==> src/rtl/brent_chain_ctrl.sv <==
// Multi-chunk add/subtract sequencer for the shared 6-bit Brent-Kung adder.
// Streams operand chunks LSB first, chains the carry between chunks and
// returns result chunks through a single output register with valid/ready.
module brent_chain_ctrl #(
    parameter int unsigned W      = 6,
    parameter int unsigned NCHUNK = 4,
    parameter int unsigned LW     = $clog2(NCHUNK)
) (
    input  logic          clk,
    input  logic          rst,
    input  logic          cmd_valid,
    output logic          cmd_ready,
    input  logic [LW-1:0] cmd_len,
    input  logic          cmd_sub,
    input  logic          cmd_cin,
    input  logic          in_valid,
    output logic          in_ready,
    input  logic [W-1:0]  in_a,
    input  logic [W-1:0]  in_b,
    output logic [W-1:0]  add_a,
    output logic [W-1:0]  add_b,
    output logic          add_cin,
    input  logic [W:0]    add_res,
    output logic          out_valid,
    input  logic          out_ready,
    output logic [W-1:0]  out_sum,
    output logic          out_last,
    output logic          busy,
    output logic          done,
    output logic          carry_out,
    output logic          overflow
);

    // Counter is one bit wider than cmd_len so a full NCHUNK length is representable.
    localparam int unsigned CW = LW + 1;

    typedef enum logic [1:0] {
        S_IDLE  = 2'd0,
        S_RUN   = 2'd1,
        S_DRAIN = 2'd2
    } state_t;

    state_t         state_q, state_d;
    logic [CW-1:0]  cnt_q, cnt_d;
    logic [CW-1:0]  len_q, len_d;
    logic           sub_q, sub_d;
    logic           carry_q, carry_d;
    logic           out_valid_q, out_valid_d;
    logic [W-1:0]   out_sum_q, out_sum_d;
    logic           out_last_q, out_last_d;
    logic           busy_q, busy_d;
    logic           done_q, done_d;
    logic           carry_out_q, carry_out_d;
    logic           overflow_q, overflow_d;
    logic           in_hs;
    logic           out_hs;
    logic           last_chunk;

    // State and datapath registers with synchronous reset.
    always_ff @(posedge clk) begin
        if (rst) begin
            state_q     <= S_IDLE;
            cnt_q       <= '0;
            len_q       <= '0;
            sub_q       <= 1'b0;
            carry_q     <= 1'b0;
            out_valid_q <= 1'b0;
            out_sum_q   <= '0;
            out_last_q  <= 1'b0;
            busy_q      <= 1'b0;
            done_q      <= 1'b0;
            carry_out_q <= 1'b0;
            overflow_q  <= 1'b0;
        end else begin
            state_q     <= state_d;
            cnt_q       <= cnt_d;
            len_q       <= len_d;
            sub_q       <= sub_d;
            carry_q     <= carry_d;
            out_valid_q <= out_valid_d;
            out_sum_q   <= out_sum_d;
            out_last_q  <= out_last_d;
            busy_q      <= busy_d;
            done_q      <= done_d;
            carry_out_q <= carry_out_d;
            overflow_q  <= overflow_d;
        end
    end

    // Next-state, handshakes and combinational adder drive.
    always_comb begin
        state_d     = state_q;
        cnt_d       = cnt_q;
        len_d       = len_q;
        sub_d       = sub_q;
        carry_d     = carry_q;
        out_valid_d = out_valid_q;
        out_sum_d   = out_sum_q;
        out_last_d  = out_last_q;
        busy_d      = busy_q;
        done_d      = 1'b0;
        carry_out_d = carry_out_q;
        overflow_d  = overflow_q;
        cmd_ready   = 1'b0;
        in_ready    = 1'b0;
        add_a       = '0;
        add_b       = '0;
        add_cin     = 1'b0;
        in_hs       = 1'b0;
        out_hs      = out_valid_q && out_ready;
        last_chunk  = 1'b0;

        case (state_q)
            S_IDLE: begin
                cmd_ready = !rst;
                if (cmd_valid && cmd_ready) begin
                    len_d       = (cmd_len == '0) ? CW'(NCHUNK) : CW'(cmd_len);
                    sub_d       = cmd_sub;
                    carry_d     = cmd_sub ? 1'b1 : cmd_cin;
                    cnt_d       = '0;
                    busy_d      = 1'b1;
                    carry_out_d = 1'b0;
                    overflow_d  = 1'b0;
                    state_d     = S_RUN;
                end
            end

            S_RUN: begin
                in_ready = !rst && (!out_valid_q || out_ready);
                add_a    = in_a;
                add_b    = sub_q ? ~in_b : in_b;
                add_cin  = carry_q;
                in_hs    = in_valid && in_ready;
                if (out_hs) begin
                    out_valid_d = 1'b0;
                end
                if (in_hs) begin
                    last_chunk  = (cnt_q == (len_q - CW'(1)));
                    out_sum_d   = add_res[W-1:0];
                    carry_d     = add_res[W];
                    out_valid_d = 1'b1;
                    out_last_d  = last_chunk;
                    cnt_d       = cnt_q + CW'(1);
                    if (last_chunk) begin
                        carry_out_d = add_res[W];
                        overflow_d  = (in_a[W-1] == add_b[W-1]) && (add_res[W-1] != in_a[W-1]);
                        state_d     = S_DRAIN;
                    end
                end
            end

            S_DRAIN: begin
                if (out_hs) begin
                    out_valid_d = 1'b0;
                    if (out_last_q) begin
                        out_last_d = 1'b0;
                        busy_d     = 1'b0;
                        done_d     = 1'b1;
                        state_d    = S_IDLE;
                    end
                end
            end

            default: begin
                state_d = S_IDLE;
            end
        endcase
    end

    assign out_valid = out_valid_q;
    assign out_sum   = out_sum_q;
    assign out_last  = out_last_q;
    assign busy      = busy_q;
    assign done      = done_q;
    assign carry_out = carry_out_q;
    assign overflow  = overflow_q;

endmodule

==> config.mk <==
export PLATFORM = asap7
export DESIGN_NAME = brent_chain_ctrl
export DESIGN_NICKNAME = d
export VERILOG_FILES = /design/src/rtl/brent_chain_ctrl.sv
export SDC_FILE = /design/constraint.sdc
export NUM_CORES = 1
export LEC_CHECK = 0
export BUFFER_PORTS_ARGS = -buffer_cell BUFx2_ASAP7_75t_R
export CORE_UTILIZATION = 45
export CORNER = TC
export CTS_CLUSTER_DIAMETER = 25
export DETAILED_ROUTE_END_ITERATION = 7
export PLACE_DENSITY = 0.86
export SLEW_MARGIN = 30
export SYNTH_ARGS = -nofsm -noshare
export SYNTH_HDL_FRONTEND = slang
export SYNTH_SLANG_ARGS = --single-unit
==> constraint.sdc <==
# times in ps, capacitances in fF
create_clock -name clk -period 280 [get_ports clk]
set_input_delay 42 -clock clk [delete_from_list [all_inputs] [get_ports clk]]
set_output_delay 42 -clock clk [all_outputs]
set_load 3 [all_outputs]
==> flow_summary.json, run 1 <==
{
  "antennaDiodeCount": 0,
  "fp-row-count": 23,
  "grt_max_degree": 21,
  "final_nets": 251,
  "io_pins": 55,
  "io_buffer_count": 54,
  "fin_area_sq_um": 24.9,
  "drc_errors": 0,
  "min_period_ps": 274,
  "skew_ps": 5.27,
  "fmax_mhz": 3660,
  "ir_worst_vdd_uv": 2680,
  "required_ps": 238,
  "synth_seq_cells": 22,
  "globalplace.congestion": 0.519,
  "die_w_um": 8.48,
  "p_leak_nw": 23.3,
  "crit_type": "flip-flop to output port",
  "synth.distinct_cells": 23,
  "period_share_pct": 97.7,
  "clkPwrFrac_pct": 22.3,
  "synth_warnings": 1,
  "syn_to_final_growth_pct": 31.7,
  "clock_latency_ps": 49,
  "relSlewSlack_pct": 85.4,
  "overflow": 0,
  "routed-wl-m3_um": 169,
  "cp-end-kind": "output port",
  "drt-m2-wl_um": 149,
  "clkTransAtPathRegs_ps": 40,
  "vias": 1656,
  "seqPwrFrac_pct": 47.9,
  "cts_buffer_depth": 2,
  "drt_pass1_iterations": 2,
  "die_h_um": 8.48,
  "start_util_pct": 47.3,
  "max_cap_violations": 0,
  "grt_pass1_wl_um": 628,
  "combPwrFrac_pct": 29.8,
  "vias_per_cell": 6.18,
  "drt_iter0_drc": 39,
  "grt_pass1_vias": 1502,
  "fin_tns_setup_ps": 0,
  "routed_wl_um": 394,
  "post_drt_wl_per_cell_um": 1.47,
  "final_max_slew_viol_count": 0,
  "p_switching_w": 0.0000619,
  "synth_nets": 189,
  "ys_seq_area_share_pct": 34.0,
  "status": "complete, no violations",
  "rsz0062_at_grt": "false",
  "grt_usage_pct": 6.83,
  "numCtsBuffers": 3,
  "hold_violations": 0,
  "switching_share_pct": 29.6,
  "crit_path_max_fanout": 20,
  "layout-drive-gt1-share_pct": 49.1,
  "total_power_w": 0.000209,
  "tightestPinTransition_ps": 46.6,
  "hp-class": "primary input to flip-flop",
  "syn_inst": 161,
  "syn_area_per_cell_sq_um": 0.117,
  "dp_hpwl_um": 311,
  "p_int_w": 0.000147,
  "dieArea_sq_um": 71.9,
  "root_buffer": "BUFx2",
  "cts_tree": "done",
  "synth_area_sq_um": 18.9,
  "crit_path_start_kind": "flip-flop",
  "worstPathArrival_ps": 232,
  "cts_hold_buf": 0,
  "numClockSinks": 22,
  "final_antenna_net_count": 0,
  "htree_levels": 1,
  "wl_m4_um": 55,
  "dpl_cell_area_sq_um": 24.3,
  "powerDensity_nw_per_um2": 8420,
  "setup_viol": 0,
  "coreArea_sq_um": 39.9
}
[power by group through the flow]
stage               combinational (W)  sequential [W]   clock, W
floorplan                   0.0000429        0.000104          0
detailed placement          0.0000616        0.000105          0
finish                      0.0000625        0.000100  0.0000467
global placement            0.0000610        0.000105          0
CTS                         0.0000619        0.000100  0.0000470
global route                0.0000651        0.000100  0.0000492
[cells by family after synthesis]
kind of cell           Yosys count  share of synthesized area, %
AO/OA/AOI/OAI                   35                          19.9
AND/OR/NAND/NOR                 60                          28.5
XOR/XNOR                         9                          7.64
flip-flops                      22                          34.0
buffers and inverters           35                          9.96
[final cells by class]
| cell class | instances | area, sq um |
|---|---|---|
| inverter | 26 | 1.15 |
| fill | 219 | 15.0 |
| timing repair buffer | 66 | 5.04 |
| multi-input combinational | 104 | 10.6 |
| sequential | 22 | 6.42 |
| clock buffer | 4 | 0.335 |
| tap | 46 | 1.34 |
[placed cells by master, fill, tap and decap left out, types with 3 or more instances in the layout]
master    synthesis  layout
BUFx3             0      11
NOR2x1           10      10
XNOR2x2           7       7
DFFHQNx1         22      22
NAND2x1           5       5
OA211x2          11      11
INVx1            25      25
AO21x1            9       9
OA21x2            8       8
OR3x1             5       5
AOI21x1           3       3
AND2x2            3       3
AND3x1           23      23
AND4x1            5       5
BUFx2             8      57
OR2x2             6       6
[flip-flops by register name (all words and copies together), names as in the netlist, 2 cells and up]
name     flops
state_q      2
out_sum      6
len_q        3
cnt_q        3
[layer usage]
layer / GRT usage [%] / vias up / part of all wire [%]
M6: 0 / 0 / 0
M4: 2.50 / 21 / 14
M5: 2.63 / 0 / 4.8
M1: - / 663 / -
M2: 15.5 / 861 / 38
M7: 0 / - / 0
M3: 12.8 / 111 / 43
[per-stage QoR]
step                instances  util, %  hold WS, ps  worst slack, ps
finish                    268     62.3         10.1             6.43
global route              268     62.3         7.03            0.262
CTS                       267     62.0         8.42             1.61
detailed placement        262     60.9         67.9             16.8
global placement          262     60.9         66.0             19.6
floorplan                 161        -         50.2             3.84
[worst max-delay path, stage by stage, from the launching register on]
cell and delay [ps]:
DFFHQNx1 65, BUFx6f 31, AND2x2 26, OA211x2 37, BUFx2 25
[synthesized netlist by cell type]
cell	count	area (sq um)
AND2x2	3	0.262
INVx1	25	1.09
BUFx6f	1	0.146
OR4x1	1	0.102
BUFx2	8	0.583
AO21x1	9	0.787
OR5x1	1	0.117
XNOR2x2	7	1.12
NAND2x1	5	0.437
OA211x2	11	1.28
NOR2x1	10	0.875
INVx2	1	0.0583
OA21x2	8	0.816
DFFHQNx1	22	6.42
AND3x2	1	0.102
OR3x1	5	0.437
OR2x2	6	0.525
AOI21x1	3	0.350
AND3x1	23	2.01
OAI21x1	2	0.233
AO221x1	2	0.292
AND4x1	5	0.510
XOR2x2	2	0.321
[repair_timing]
item                                    4_1_cts  5_1_grt
endpoints found under the setup margin        1       14
setup buffers                                 1        1
gates resized for setup                       1        2
[worst paths after layout]
check                                 from        to  slack, ps  cells after the start
worst max-delay path            state_q[1]  in_ready          6                      4
worst min-delay path            cmd_len[0]  len_q[0]         10                      2
worst max register to register  state_q[1]  cnt_q[2]          7                      6
worst min register to register    out_last  out_last         66                      2
Note: power is estimated with default switching activity, not from simulation.
==> run 2, diff against run 1 <==
--- a/config.mk
+++ b/config.mk
@@ -6,11 +6,11 @@
 export NUM_CORES = 1
 export LEC_CHECK = 0
 export BUFFER_PORTS_ARGS = -buffer_cell BUFx2_ASAP7_75t_R
-export CORE_UTILIZATION = 45
+export CORE_UTILIZATION = 50
 export CORNER = TC
 export CTS_CLUSTER_DIAMETER = 25
 export DETAILED_ROUTE_END_ITERATION = 7
-export PLACE_DENSITY = 0.86
+export PLACE_DENSITY = 0.9
 export SLEW_MARGIN = 30
 export SYNTH_ARGS = -nofsm -noshare
 export SYNTH_HDL_FRONTEND = slang
==> constraint.sdc (replaced) <==
# times in ps, capacitances in fF
create_clock -name clk -period 286 [get_ports clk]
set_input_delay 42.9 -clock clk [delete_from_list [all_inputs] [get_ports clk]]
set_output_delay 42.9 -clock clk [all_outputs]
set_load 3 [all_outputs]
==> run 2 against run 1 <==
Flip-flop and latch count did not move. Critical endpoint unchanged. Non-clock buffer count shrank 2. Sequential power about the same. Core utilization up 5.7 points.
==> flow_summary.json, run 2 (synthesis gave the netlist of run 1 again) <==
{
  "antennaDiodeCount": 0,
  "crit_type": "flip-flop to output port",
  "dpl_cell_area_sq_um": 24.1,
  "final_max_slew_viol_count": 0,
  "syn_to_final_growth_pct": 30.6,
  "coreArea_sq_um": 36.2,
  "dieArea_sq_um": 66.3,
  "start_util_pct": 52.1,
  "fmax_mhz": 3630,
  "required_ps": 243,
  "switching_share_pct": 29.6,
  "period_share_pct": 96.2,
  "p_int_w": 0.000144,
  "crit_path_max_fanout": 20,
  "timing.rr.start": "state_q[1]",
  "worstPathArrival_ps": 232,
  "numClockSinks": 22,
  "relSlewSlack_pct": 85.4,
  "combPwrFrac_pct": 29.4,
  "overflow": 0,
  "htree_levels": 1,
  "clkPwrFrac_pct": 22.4,
  "max_cap_violations": 0,
  "crit_path_start_kind": "flip-flop",
  "min_from": "cmd_len[1]",
  "fill_cells": 221,
  "rsz0062_at_grt": "false",
  "critPathLaunch": "state_q[1]",
  "io_pins": 55,
  "grt_pass1_vias": 1575,
  "globalplace.congestion": 0.510,
  "grt_pass1_wl_um": 668,
  "p_leak_nw": 23.0,
  "drc_errors": 0,
  "fin_area_sq_um": 24.7,
  "vias": 1627,
  "hold_violations": 0,
  "setup_viol": 0,
  "final_nets": 249,
  "post_drt_wl_per_cell_um": 1.51,
  "final_antenna_net_count": 0,
  "slowest_stage": "DFFHQNx1",
  "seqPwrFrac_pct": 48.2,
  "drt_pass1_iterations": 2,
  "largest_reg_flops": 6,
  "dp_hpwl_um": 310,
  "clkTransAtPathRegs_ps": 39,
  "die_w_um": 8.15,
  "fin_tns_setup_ps": 0,
  "hp-class": "primary input to flip-flop",
  "cpPeakStageDelay_ps": 65,
  "final_common_cell": "BUFx2",
  "drt_iter0_drc": 37,
  "status": "complete, no violations",
  "tightestPinTransition_ps": 46.6,
  "cp-end-kind": "output port",
  "die_h_um": 8.15,
  "final_cell_mix": "BUFx2, INVx1, AND3x1, DFFHQNx1, OA211x2",
  "cts_hold_buf": 0,
  "numCtsBuffers": 3,
  "routed_wl_um": 399,
  "vias_per_cell": 6.16,
  "clock_latency_ps": 49,
  "grt_max_degree": 21,
  "fp-row-count": 22,
  "io_buffer_count": 54,
  "cts_tree": "done",
  "layout-drive-gt1-share_pct": 48.6,
  "min_period_ps": 275,
  "cts_buffer_depth": 2,
  "root_buffer": "BUFx2",
  "worstPathCellList": "BUFx6f -> AND2x2 -> OA211x2 -> BUFx2",
  "grt_usage_pct": 7.62,
  "p_switching_w": 0.0000605,
  "powerDensity_nw_per_um2": 8290,
  "skew_ps": 4.63,
  "ir_worst_vdd_uv": 2700
}
==> run 2: cell count changes in the layout (fill, tap and decap cells not counted) <==
cell   previous run  this run
BUFx3            11         9
INVx2             1         0
INVx3             0         1
==> run 2: through the flow <==
stage | hold WS, ps | util [%] | cells | power, W | setup WS [ps]
floorplan | 51.1 | - | 161 | 0.000144 | 9.84
global placement | 66.3 | 66.4 | 258 | 0.000162 | 18.2
detailed placement | 67.1 | 66.4 | 258 | 0.000162 | 13.3
CTS | 11.0 | 67.6 | 263 | 0.000204 | 0.944
global route | 8.39 | 68.0 | 264 | 0.000210 | 2.11
finish | 10.0 | 68.0 | 264 | 0.000204 | 10.8
==> run 2: area by class of cell <==
| class | count | area [sq um] | share of cell area (%) |
|---|---|---|---|
| multi-input cells | 104 | 10.6 | 42.9 |
| repair buffers | 64 | 4.87 | 19.8 |
| clock buffers | 4 | 0.335 | 1.36 |
| inverters | 26 | 1.17 | 4.73 |
| flip-flops and latches | 22 | 6.42 | 26.0 |
| well taps | 44 | 1.28 | 5.20 |
==> run 2: worst paths after layout <==
| path | end | slack [ps] | cells past startpoint |
|---|---|---|---|
| max reg2reg | cnt_q[1] | 11 | 7 |
| min | len_q[1] | 10 | 2 |
| min reg2reg | out_last | 66 | 2 |
| max | in_ready | 11 | 4 |
==> run 2: power by group through the flow <==
stage / clock [W] / sequential, W / combinational, W
2_1_floorplan: 0 / 0.000102 / 0.0000420
3_3_place_gp: 0 / 0.000103 / 0.0000588
3_5_place_dp: 0 / 0.000103 / 0.0000593
4_1_cts: 0.0000458 / 0.0000987 / 0.0000595
5_1_grt: 0.0000489 / 0.0000987 / 0.0000626
6_report: 0.0000458 / 0.0000985 / 0.0000601
==> run 2: worst max-delay path, delay by kind of cell, from the launching register on <==
| family | cells | cell delay (ps) |
|---|---|---|
| flops | 1 | 65 |
| buf+inv | 2 | 55 |
| compound gates | 1 | 37 |
| simple gates | 1 | 26 |
==> run 2: metal layers <==
layer,vias up,wire length (um),global-route usage [%]
M7,-,0,0
M6,0,0,0
M5,0,21,3.25
M4,26,44,2.85
M3,105,185,15.2
M2,837,148,16.0
M1,659,-,-
==> run 2: what timing repair did <==
item,CTS,global route
gates cloned,0,0
endpoints found under the setup margin,1,12
setup buffers,1,1
resized for setup,0,4
